File: config.mk
export PLATFORM = ihp-sg13g2
export DESIGN_NAME = ide_pio_seq
export DESIGN_NICKNAME = d
export VERILOG_FILES = /design/src/rtl/ide_pio_seq.sv
export SDC_FILE = /design/constraint.sdc
export NUM_CORES = 1
export LEC_CHECK = 0
export ABC_AREA = 0
export BUFFER_PORTS_ARGS = -buffer_cell sg13g2_buf_2
export CAP_MARGIN = 5
export CORE_AREA = 18 18 81 84
export CTS_CLUSTER_DIAMETER = 200
export DETAILED_ROUTE_END_ITERATION = 10
export DIE_AREA = 0 0 99 102
export PLACE_DENSITY_LB_ADDON = 0.15
export SLEW_MARGIN = 40
export SYNTH_ARGS = -nofsm -noshare
export SYNTH_HDL_FRONTEND = slang
export SYNTH_SLANG_ARGS = --single-unit
File: constraint.sdc
create_clock -name CLK -period 2.6 [get_ports CLK]
set_input_delay 0.26 -clock CLK [delete_from_list [all_inputs] [get_ports CLK]]
set_output_delay 0.26 -clock CLK [all_outputs]
set_load 0.02 [all_outputs]
File: src/rtl/ide_pio_seq.sv
// IDE PIO cycle sequencer: chip-select setup, timed IOR_n/IOW_n strobe, dtack handshake, recovery.
// Define IDE_IORDY_EN to honour IORDY wait extension (synchroniser, WAIT_RDY, rdy_timeout).
module ide_pio_seq #(
    parameter int T_SETUP     = 2,
    parameter int T_ACTIVE    = 9,
    parameter int T_RECOVER   = 3,
    parameter int RDY_TIMEOUT = 64
) (
    input  logic CLK,
    input  logic RESET,
    input  logic start,
    input  logic cs_sel,
    input  logic RW,
    input  logic AS_n,
    input  logic IORDY,
    output logic IOR_n,
    output logic IOW_n,
    output logic IDECS1_n,
    output logic IDECS2_n,
    output logic dtack,
    output logic busy,
    output logic rdy_timeout
);

    typedef enum logic [2:0] {IDLE, SETUP, ACTIVE, WAIT_RDY, ACK, RECOVER} state_t;

    localparam logic [3:0] PH_SETUP = 4'(T_SETUP - 1);
    localparam logic [3:0] PH_ACT   = 4'(T_ACTIVE - 1);
    localparam logic [3:0] PH_REC   = 4'(T_RECOVER - 1);

    state_t     state_q, state_d;
    logic [3:0] ph_q, ph_d;
    logic [7:0] tmo_q, tmo_d;
    logic       rw_q, rw_d, sel_q, sel_d;
    logic       tflag_q, tflag_d;
    logic       rdy_s;
    logic       cs_on, stb_on;

`ifdef IDE_IORDY_EN
    localparam logic [7:0] TMO_LAST = 8'(RDY_TIMEOUT - 1);
    logic [1:0] sync_q;

    always_ff @(posedge CLK) begin
        if (RESET) sync_q <= 2'b11;
        else       sync_q <= {sync_q[0], IORDY};
    end
    assign rdy_s       = sync_q[1];
    assign rdy_timeout = tflag_q;
`else
    logic [18:0] unused_cfg;
    assign unused_cfg  = {IORDY, tflag_q, tmo_q, 9'(RDY_TIMEOUT)};
    assign rdy_s       = 1'b1;
    assign rdy_timeout = 1'b0;
`endif

    always_ff @(posedge CLK) begin
        if (RESET) begin
            state_q <= IDLE;
            ph_q    <= '0;
            tmo_q   <= '0;
            rw_q    <= 1'b0;
            sel_q   <= 1'b0;
            tflag_q <= 1'b0;
        end else begin
            state_q <= state_d;
            ph_q    <= ph_d;
            tmo_q   <= tmo_d;
            rw_q    <= rw_d;
            sel_q   <= sel_d;
            tflag_q <= tflag_d;
        end
    end

    always_comb begin
        state_d = state_q;
        ph_d    = ph_q;
        tmo_d   = tmo_q;
        rw_d    = rw_q;
        sel_d   = sel_q;
        tflag_d = tflag_q;
        unique case (state_q)
            IDLE: if (start && !AS_n) begin
                state_d = SETUP;
                ph_d    = PH_SETUP;
                rw_d    = RW;
                sel_d   = cs_sel;
            end
            SETUP: begin
                if (AS_n) begin
                    state_d = RECOVER;
                    ph_d    = PH_REC;
                end else if (ph_q != 4'd0) begin
                    ph_d = ph_q - 4'd1;
                end else begin
                    state_d = ACTIVE;
                    ph_d    = PH_ACT;
                end
            end
            ACTIVE: begin
                if (AS_n) begin
                    state_d = RECOVER;
                    ph_d    = PH_REC;
                end else if (ph_q != 4'd0) begin
                    ph_d = ph_q - 4'd1;
                end else if (!rdy_s) begin
                    state_d = WAIT_RDY;
                    tmo_d   = '0;
                end else begin
                    state_d = ACK;
                end
            end
            WAIT_RDY: begin
`ifdef IDE_IORDY_EN
                // Abort wins over ready, and ready wins over the timeout on the same edge.
                if (AS_n) begin
                    state_d = RECOVER;
                    ph_d    = PH_REC;
                end else if (rdy_s) begin
                    state_d = ACK;
                end else if (tmo_q == TMO_LAST) begin
                    state_d = ACK;
                    tflag_d = 1'b1;
                end else begin
                    tmo_d = tmo_q + 8'd1;
                end
`else
                state_d = RECOVER;
                ph_d    = PH_REC;
`endif
            end
            ACK: if (AS_n) begin
                state_d = RECOVER;
                ph_d    = PH_REC;
            end
            RECOVER: begin
                if (ph_q != 4'd0) ph_d = ph_q - 4'd1;
                else              state_d = IDLE;
            end
            default: state_d = IDLE;
        endcase
    end

    // Outputs decode straight from the state register so a reset edge drops them all at once.
    assign cs_on    = (state_q == SETUP) || (state_q == ACTIVE) || (state_q == WAIT_RDY) || (state_q == ACK);
    assign stb_on   = (state_q == ACTIVE) || (state_q == WAIT_RDY);
    assign IOR_n    = !(stb_on && rw_q);
    assign IOW_n    = !(stb_on && !rw_q);
    assign IDECS1_n = !(cs_on && !sel_q);
    assign IDECS2_n = !(cs_on && sel_q);
    assign dtack    = (state_q == ACK);
    assign busy     = (state_q != IDLE);

endmodule

Word-level counts from Yosys, hierarchy flattened
Cells that the tools add are included.
{"block": "word_totals", "reg_bits": 9, "wordCells": 53}
{"block": "classes", "reduce_logical": 23, "n_mux": 15, "n_addsub": 1, "n_eq_ne": 10}
{"cell": "2-to-1 mux 4 bit", "count": 6}
{"cell": "case mux 4 bit (6 select lines)", "count": 1}
{"cell": "2-to-1 mux 3 bit", "count": 7}
{"cell": "case mux 3 bit (6 select lines)", "count": 1}
{"cell": "logical NOT 1 bit", "count": 7}
{"cell": "== test 3 x 2 -> 1 bit, second input constant", "count": 2}
{"cell": "== test 3 bit, second input constant", "count": 2}
{"cell": "!= test 2 bit, second input constant", "count": 3}
{"cell": "!= test 3 bit, second input constant", "count": 2}
{"cell": "nonzero test 6 bit", "count": 1}
{"cell": "logical AND 1 bit", "count": 5}
{"cell": "AND reduction 5 bit", "count": 1}
{"cell": "logical OR 1 bit", "count": 4}
{"cell": "nonzero test 4 bit", "count": 1}
{"cell": "subtractor 4 x 1 -> 4 bit, second input constant", "count": 1}
{"cell": "== test 3 x 1 -> 1 bit, second input constant", "count": 1}
{"cell": "logical NOT 3 bit", "count": 1}
{"cell": "AND reduction 3 bit", "count": 1}
{"cell": "nonzero test 3 bit", "count": 1}
{"cell": "AND reduction 2 bit", "count": 1}

Logic depth before layout (Yosys ltp)
Gate-level depths: netlist (run 1).
{"block": "depth", "ltp_word": 6, "depth_mapped": 5, "ltp_nobuf": 4}

Worst setup path before layout (run 1)
OpenSTA, ideal clock, no wires.
{"block": "synth_timing", "path_type": "register -> output", "from": "reg state_q[0]", "to": "out IDECS1_n", "required_ps": 2340, "arrival_time_ps": 683, "setup_slack_ps": 1657, "stages_incl_launch_ff": 5, "path_cell_list": "dfrbpq_1 > buf_8 > nor2_1 > xnor2_1 > nand2b_1"}
{"block": "synth_via", "elab_chain_len": 6, "word_cells_on_any_way": 9, "cone_classes": "eq/ne (4); reduce/logical (5)"}
{"element": "start: declaration", "line_no": "31", "text": "state_t state_q, state_d;"}
{"element": "start signal: assignment", "line_no": "65", "text": "state_q <= state_d;"}
{"element": "== test 3 x 1 -> 1 bit / == test 3 x 2 -> 1 bit (equally long branches)", "line_no": "144", "text": "assign cs_on = (state_q == SETUP) || (state_q == ACTIVE) || (state_q == WAIT_RDY) || (state_q == ACK);"}
{"element": "logical OR 1 bit (2 in a row)", "line_no": "144"}
{"element": "logical OR 1 bit *", "line_no": "144"}
{"element": "logical AND 1 bit *", "line_no": "148", "text": "assign IDECS1_n = !(cs_on && !sel_q);"}
{"element": "logical NOT 1 bit *", "line_no": "148"}
{"element": "end: declaration", "line_no": "18", "text": "output logic IDECS1_n,"}
Every way passes the cells marked *; elsewhere a longest branch is shown, timed or not.

Worst setup path after layout (run 1)
{"block": "layout_timing", "from": "reg state_q[1]", "to": "out IDECS1_n"}
Same word-level chain as after synthesis.

==> metrics, run 1 <==
Main synth FF type=dfrbpq_1; Clock Pin Slew Worst Setup and Hold Paths=around 0.05 ns; commonest non-fill, non-tap cell in the layout=buf_2; Startpoint Class=flip-flop; most frequent cells in the layout=buf_2 (14), a21oi_1 (10), dfrbpq_1 (9), tiehi (9); Sw Pwr=0.0002071 W; FMAX=just over 0.7 GHz; vias after detailed routing=~620; mapped cell area=about 1200 sq um; register bit total from synthesis=9; CTS tree=built; Hold WC Path Type=input port to flip-flop; clock skew=about 0.0035 ns; Worst Path Max Fanout=6; share of cells above drive strength 1=between 15 and 20%; Die ar.=between 10000 and 15000 sq um; Routed WL=around 2200 um; total track usage=3.400%; Initial Utilization=31.13%; power per cell area=just over 400 nW/um^2; Setup TNS=0 ns; max-fanout violation count=0; Tmin final=around 1.4 ns; Static Leak=163.1 nW; Port Buffers=11; Slew Viols, Final=0; Initial DRC Count=about 40; Post-CTS Hold Buffers=0; Avg Cell Area, Syn=14.03 sq um; Layout Nets=roughly 120; CTS buffer count=3; status=completed; vias in the first global route=about 650; CP arrival=roughly 1.2 ns; antenna violations before repair=0; DRC=0; P&R area growth vs syn=12.65%; post-synthesis sequential area ratio=about a third; ant diodes=0; # Post-CTS Setup Buffers=0; clk buf depth=2; Max VDD drop=0.003256 V; period utilisation layout=a little over half; RSZ-0062 raised after global routing=no; Tapcells=0; non-filler cells, final=roughly 110; Setup violations, final=0; chip height=~100 um; Inst Count DP=roughly 110; highest routed layer=Metal4; Internal Dissipation=between 0.0003 and 0.0004 W; Worst Tran Pin Value=between 0.2 and 0.3 ns; Wirelength per Cell=19.59 um; Final GP Congestion=around 0.45; Combinational Power Share=45.5%; grt ovf=0; Sw Share=a little over a third; number of max-cap violations=0; r2r setup slk=roughly 1.4 ns; CP required=2.34 ns; largest net degree at the start of global routing=9; drt pass-1 iters=4; Clk pwr share=a little under a tenth; first-pass GRT wire length=around 3800 um; HPWL after DPL=~1800 um; Fin. Hold Viols=0; CP Capture Type=primary output; post-synthesis cell type count=30; Crit Path Class=flip-flop to primary output; post-CTS sizing=0; sequential power share=roughly 45%; worst skew pair latency=0.16 ns; H-tree levels=1; cell count after synthesis=89; Antenna Nets Post-Route=0; I/O pins=14; CTS sink cnt=9; Max-slew headroom=roughly nine tenths; Yosys warning total=1; Metal4 wire length=44 um; total core area=between 4000 and 5000 sq um; Metal2 wire length=about 1300 um; Die Span X=99 um; vias per cell=5.513; std cell rows=17; Metal3 WL post-DR=roughly 870 um; CTS root buf=buf_2
worst paths after layout:
kind	startpoint	endpoint	cells after the start
worst max-delay path	state_q[1]	IDECS1_n	6
worst min-delay path	RESET	rw_q	2
worst max register to register	state_q[2]	ph_q[0]	6
worst min register to register	ph_q[3]	ph_q[3]	2
metrics by stage:
stage               hold WS, ns  worst slack, ns  util [%]   power, W  instance area, sq um
floorplan                0.2898            1.657         -  0.0004769                  1306
global placement         0.3091            1.366     34.25  0.0005332                  1374
detailed placement       0.3103            1.366     34.25  0.0005319                  1374
CTS                      0.2162            1.176     35.07  0.0005868                  1406
global route             0.2109            1.059     35.07  0.0006311                  1406
finish                   0.2242            1.193     35.07  0.0005807                  1406
metal layers:
| layer | global-route usage [%] | vias to the layer above |
|---|---|---|
| Metal2 | 8.792 | 264 |
| Metal3 | 5.165 | 6 |
| Metal5 | 0 | - |
| Metal1 | - | 353 |
| Metal4 | 0 | 0 |
kinds of logic after synthesis:
family	count (synthesis)	synth area share (%)
AO/OA/AOI/OAI	24	19.62
XOR/XNOR	2	2.326
AND/OR/NAND/NOR	39	29.80
buffers and inverters	11	8.867
other	2	1.163
multiplexers	2	2.907
flip-flops	9	35.32
worst max-delay path, stage by stage, from the launching register on:
cell	delay [ns]
dfrbpq_1	0.21
buf_1	0.13
buf_1	0.13
nor2_1	0.20
xnor2_1	0.15
nand2b_1	0.07
buf_2	0.10
synthesized netlist by cell type, types with 4 or more instances:
cell type | number | share of area [%]
a21oi_1 | 10 | 7.3
and2_1 | 4 | 2.9
dfrbpq_1 | 9 | 35
inv_1 | 5 | 2.2
nand2_1 | 5 | 2.9
nand3_1 | 4 | 2.9
nor2_1 | 5 | 2.9
nor2b_1 | 4 | 2.9
nor3_1 | 4 | 2.9
o21ai_1 | 7 | 5.1
registers in the layout (all words and copies together), names as in the netlist:
name,cells
ph_q,4
state_q,3
rw_q,1
sel_q,1
cell type report:
| cell class | instances | area, sq um |
|---|---|---|
| Fill cell | 286 | 2604 |
| Multi-Input combinational cell | 67 | 682.2 |
| Sequential cell | 9 | 440.9 |
| Timing Repair Buffer | 18 | 150.6 |
| Tie cell | 10 | 72.58 |
| Clock buffer | 3 | 27.22 |
| Inverter | 5 | 27.22 |
| Clock inverter | 1 | 5.443 |
power groups by stage:
stage                     registers (W)  logic (W)  clock network (W)
after global routing           0.000267   0.000301          0.0000633
after floorplan                0.000259   0.000218                  0
final                          0.000262   0.000264          0.0000545
after global placement         0.000266   0.000268                  0
after CTS                      0.000262   0.000267          0.0000576
after detailed placement       0.000265   0.000267                  0
(Power assumes the default switching activity.)
==> run 2, diff against run 1 <==
==> constraint.sdc (replaced) <==
create_clock -name CLK -period 1.4 [get_ports CLK]
set_input_delay 0.14 -clock CLK [delete_from_list [all_inputs] [get_ports CLK]]
set_output_delay 0.14 -clock CLK [all_outputs]
set_load 0.02 [all_outputs]
==> run 2 against run 1 <==
Critical path type unchanged. Critical path depth fell by 2. Largest cell class unchanged. Design area did not move. Combinational power rose by 86%. Register-to-register slack got worse by 1.1 ns. Largest power group is now sequential cells. First-iteration DRC count rose by 59%.
==> metrics, run 2 (synthesis results as in run 1) <==
vias in the first global route=698; Slew Viols, Final=0; FMAX=0.8897 GHz; Die ar.=roughly 10000 sq um; total core area=4010 sq um; Max-slew headroom=86.72%; Layout Nets=120; Routed WL=between 2000 and 2500 um; Clock Pin Slew Worst Setup and Hold Paths=0.08 ns; status=completed; P&R area growth vs syn=12.65%; worst skew pair latency=between 0.15 and 0.2 ns; Die Span X=roughly 99 um; CP required=1.26 ns; vias after detailed routing=between 600 and 700; number of max-cap violations=0; CTS tree=built; post-CTS sizing=0; Initial DRC Count=between 60 and 70; power per cell area=roughly 800 nW/um^2; Metal3 WL post-DR=932 um; slowest stage cell, crit path=dfrbpq_1; clock skew=between 0.01 and 0.015 ns; Wirelength per Cell=~21 um; H-tree levels=1; clk buf depth=2; # Post-CTS Setup Buffers=0; I/O pins=14; Static Leak=around 160 nW; slowest cell delay on critical path=0.26 ns; CTS buffer count=3; largest net degree at the start of global routing=9; CTS root buf=buf_2; grt ovf=0; Regs by FF count=ph_q (4), state_q (3); Tmin final=between 1 and 1.5 ns; Fin. Hold Viols=0; RSZ-0062 raised after global routing=no; Post-CTS Hold Buffers=0; Final GP Congestion=roughly 0.45; Max VDD drop=0.006604 V; CTS sink cnt=9; Startpoint Class=flip-flop; Metal4 wire length=roughly 28 um; std cell rows=17; first-pass GRT wire length=between 4000 and 5000 um; Antenna Nets Post-Route=0; CP Capture Type=primary output; Hold WC Path Type=input port to flip-flop; commonest non-fill, non-tap cell in the layout=buf_2; total track usage=3.609%; DRC=0; Hold WS=0.1089 ns; ant diodes=0; most frequent cells in the layout=buf_2 (14), a21oi_1 (10), dfrbpq_1 (9), tiehi (9), o21ai_1 (7); FF+latch area=~440 sq um; Tapcells=0; HPWL after DPL=about 1800 um; period utilisation layout=80.29%; Port Buffers=11; CP arrival=slightly below 1 ns; Initial Utilization=between 30% and 40%; Reg with most FFs=ph_q; Worst Tran Pin Value=between 0.3 and 0.4 ns; vias per cell=~5.6; Setup TNS=0 ns; layout filler cell count=about 290; max-fanout violation count=0; share of cells above drive strength 1=between 10% and 20%; antenna violations before repair=0; Crit Path Class=flip-flop to primary output; max reg flops=4; CP Cell Sequence=nor2_1 -> xnor2_1 -> nand2b_1 -> buf_2; Setup violations, final=0; Worst Path Max Fanout=8; Multi-input gate area=between 600 and 700 sq um; Metal2 wire length=1353 um; chip height=between 100 and 150 um; drt pass-1 iters=4
[run 2: final cells by class]
type,instances,share of cell area [%]
Multi-Input combinational cell,67,48.52
Sequential cell,9,31.35
Timing Repair Buffer,17,10.71
Tie cell,10,5.161
Clock buffer,3,1.935
Inverter,5,1.935
Clock inverter,1,0.3871
[run 2: power breakdown]
| group | internal, W | switching [W] | total [W] |
|---|---|---|---|
| registers | 0.000435 | 0.0000596 | 0.000494 |
| clock network | 0.0000451 | 0.0000692 | 0.000114 |
| logic | 0.000214 | 0.000277 | 0.000491 |
[run 2: layer usage]
| layer | vias up | global-route usage, % | part of all wire (%) |
|---|---|---|---|
| Metal2 | 269 | 8.886 | 58 |
| Metal5 | - | 0 | 0 |
| Metal1 | 349 | - | - |
| Metal4 | 0 | 0 | 1.2 |
| Metal3 | 6 | 5.834 | 40 |
[run 2: final timing paths]
kind / from / to / slack (ns) / cells past startpoint
hold / removal: AS_n / state_q[1] / 0.11 / 2
hold reg to reg: ph_q[3] / ph_q[3] / 0.33 / 2
setup / recovery: state_q[0] / IDECS1_n / 0.28 / 4
setup reg to reg: state_q[1] / ph_q[0] / 0.34 / 5
[run 2: stage by stage]
step                      cells  power (W)  util, %  worst slack, ns  instance area, sq um
final                       112   0.001100    35.07           0.2760                  1406
after global routing        112   0.001188    35.07           0.1409                  1406
after CTS                   112   0.001106    35.07           0.2536                  1406
after detailed placement    108  0.0009944    34.25           0.3785                  1374
after global placement      108  0.0009953    34.25           0.3711                  1374
after floorplan              97  0.0008856        -           0.5656                  1306
[run 2: critical path, delay by kind of cell (launching register included)]
| kind | cells | cell delay [ns] |
|---|---|---|
| simple gates | 2 | 0.29 |
| flops | 1 | 0.26 |
| xor+xnor | 1 | 0.15 |
| buf+inv | 1 | 0.11 |
==> run 3, diff against run 2 <==
==> constraint.sdc (replaced) <==
create_clock -name CLK -period 1 [get_ports CLK]
set_input_delay 0.1 -clock CLK [delete_from_list [all_inputs] [get_ports CLK]]
set_output_delay 0.1 -clock CLK [all_outputs]
set_load 0.02 [all_outputs]
==> run 3 against run 2 <==
First-iteration DRC count grew 82%. Via count increased by 12%. Setup slack lost 0.21 ns. Combinational power up 61%. Critical path type unchanged.
==> metrics, run 3 (synthesis results as in run 1) <==
status=completed; CTS sink cnt=9; max-fanout violation count=0; P&R area growth vs syn=20.06%; slowest cell delay on critical path=between 0.2 and 0.25 ns; Routed WL=2410 um; RSZ-0062 raised after global routing=yes; number of max-cap violations=0; vias in the first global route=approximately 680; std cell rows=17; CP Capture Type=primary output; Tmin final=about 0.94 ns; Worst Setup Slack, final=between 0.06 and 0.07 ns; Hold WS=around 0.089 ns; Sw Share=a little over a third; CTS root buf=buf_2; slowest stage cell, crit path=dfrbpq_2; reg2reg path depth=5; Initial Utilization=31.13%; CTS tree=built; vias after detailed routing=between 600 and 700; Regs by FF count=ph_q (4), state_q (3); Startpoint Class=flip-flop; Wirelength per Cell=19.75 um; worst skew pair latency=0.17 ns; Port Buffers=11; CP arrival=0.84 ns; Final GP Congestion=0.4509; Tapcells=0; Combinational Power Share=about half; DP Worst Slack=0.05317 ns; Max-slew headroom=slightly above 90%; total track usage=under 10%; Static Leak=159.2 nW; max reg flops=4; first-pass GRT wire length=3902 um; Antenna Nets Post-Route=0; layout filler cell count=about 280; CP Cell Sequence=nor2_2 -> xnor2_1 -> nand2b_1 -> buf_2; I/O pins=14; drt pass-1 iters=4; Setup TNS=0 ns; Worst Path Max Fanout=8; CTS buffer count=3; chip height=a little over 100 um; ant diodes=0; antenna violations before repair=0; Initial DRC Count=118; design area=between 1000 and 1500 sq um; share of cells above drive strength 1=between 20 and 25%; Fin. Hold Viols=0; vias per cell=around 5.7; Slew Viols, Final=0; CP required=0.90 ns; Clk pwr share=9.4%; power per cell area=between 1000 and 1500 nW/um^2; clk buf depth=2; placed instance area=about 1400 sq um; DRC=0; HPWL after DPL=approximately 1800 um; FMAX=1.066 GHz; H-tree levels=1; grt ovf=0; Max VDD drop=around 0.008 V; Reg with most FFs=ph_q; most frequent cells in the layout=buf_2 (17), buf_1 (13), a21oi_1 (10); Internal Dissipation=around 0.0010 W; clock skew=around 0.008 ns; hold depth=2; Hold WC Path Type=input port to flip-flop; Sw Pwr=a little under 0.0006 W; largest net degree at the start of global routing=9; Post-CTS Hold Buffers=0; sequential power share=roughly 42%; Die Span X=approximately 99 um; period utilisation layout=between 90% and 100%; Crit Path Class=flip-flop to primary output; Layout Nets=130; Worst Tran Pin Value=roughly 0.17 ns; commonest non-fill, non-tap cell in the layout=buf_2; Clock Pin Slew Worst Setup and Hold Paths=roughly 0.070 ns; Die ar.=10100 sq um; Setup violations, final=0; total core area=between 4000 and 5000 sq um
run 3: cell types whose count changed in the layout (fill, tap and decap cells not counted), moves of 3 or more:
| cell | previous run | this run |
|---|---|---|
| buf_1 | 5 | 13 |
| dfrbpq_1 | 9 | 6 |
| buf_2 | 14 | 17 |
| dfrbpq_2 | 0 | 3 |
run 3: power by group through the flow:
stage          registers, W  logic, W  clock network, W
2_1_floorplan      0.000672  0.000568                 0
3_3_place_gp       0.000687  0.000751                 0
3_5_place_dp       0.000687  0.000747                 0
4_1_cts            0.000683  0.000757          0.000164
5_1_grt            0.000696  0.000872          0.000182
6_report           0.000686  0.000789          0.000153
run 3: area by class of cell:
class                           count  area [sq um]  area share [%]
Clock buffer                        3         27.22           1.816
Timing Repair Buffer               27         221.4           14.77
Inverter                            5         27.22           1.816
Clock inverter                      1         5.443          0.3632
Multi-Input combinational cell     67         698.5           46.61
Tie cell                           10         72.58           4.843
Sequential cell                     9         446.3           29.78
run 3: metrics by stage:
stage	std cells	power, W	util [%]
floorplan	97	0.001240	-
global placement	115	0.001438	35.38
detailed placement	115	0.001434	35.38
CTS	119	0.001604	36.43
global route	122	0.001749	37.38
finish	122	0.001628	37.38
run 3: repair_timing:
action                                  4_1_cts  5_1_grt
hold endpoints to repair                      0        0
resized for setup                             4        4
endpoints found under the setup margin        3        6
setup buffers                                 0        3
pin swaps                                     0        0
run 3: routing by layer:
layer / global-route usage (%) / routed length (um)
Metal3: 5.388 / 974
Metal4: 0.2821 / 124
Metal5: 0 / 0
Metal2: 9.027 / 1312
run 3: final timing paths:
| kind | from | endpoint | slack (ns) |
|---|---|---|---|
| max | state_q[0] | IDECS1_n | 0.06 |
| max reg2reg | state_q[1] | ph_q[3] | 0.07 |
| min reg2reg | ph_q[3] | ph_q[3] | 0.35 |
| min | RESET | rw_q | 0.09 |
run 3: worst max-delay path, delay by kind of cell (launching register included):
family / cells / cell delay [ns]
flip-flops: 1 / 0.24
AND/OR/NAND/NOR: 2 / 0.21
XOR/XNOR: 1 / 0.13
buffers and inverters: 1 / 0.10
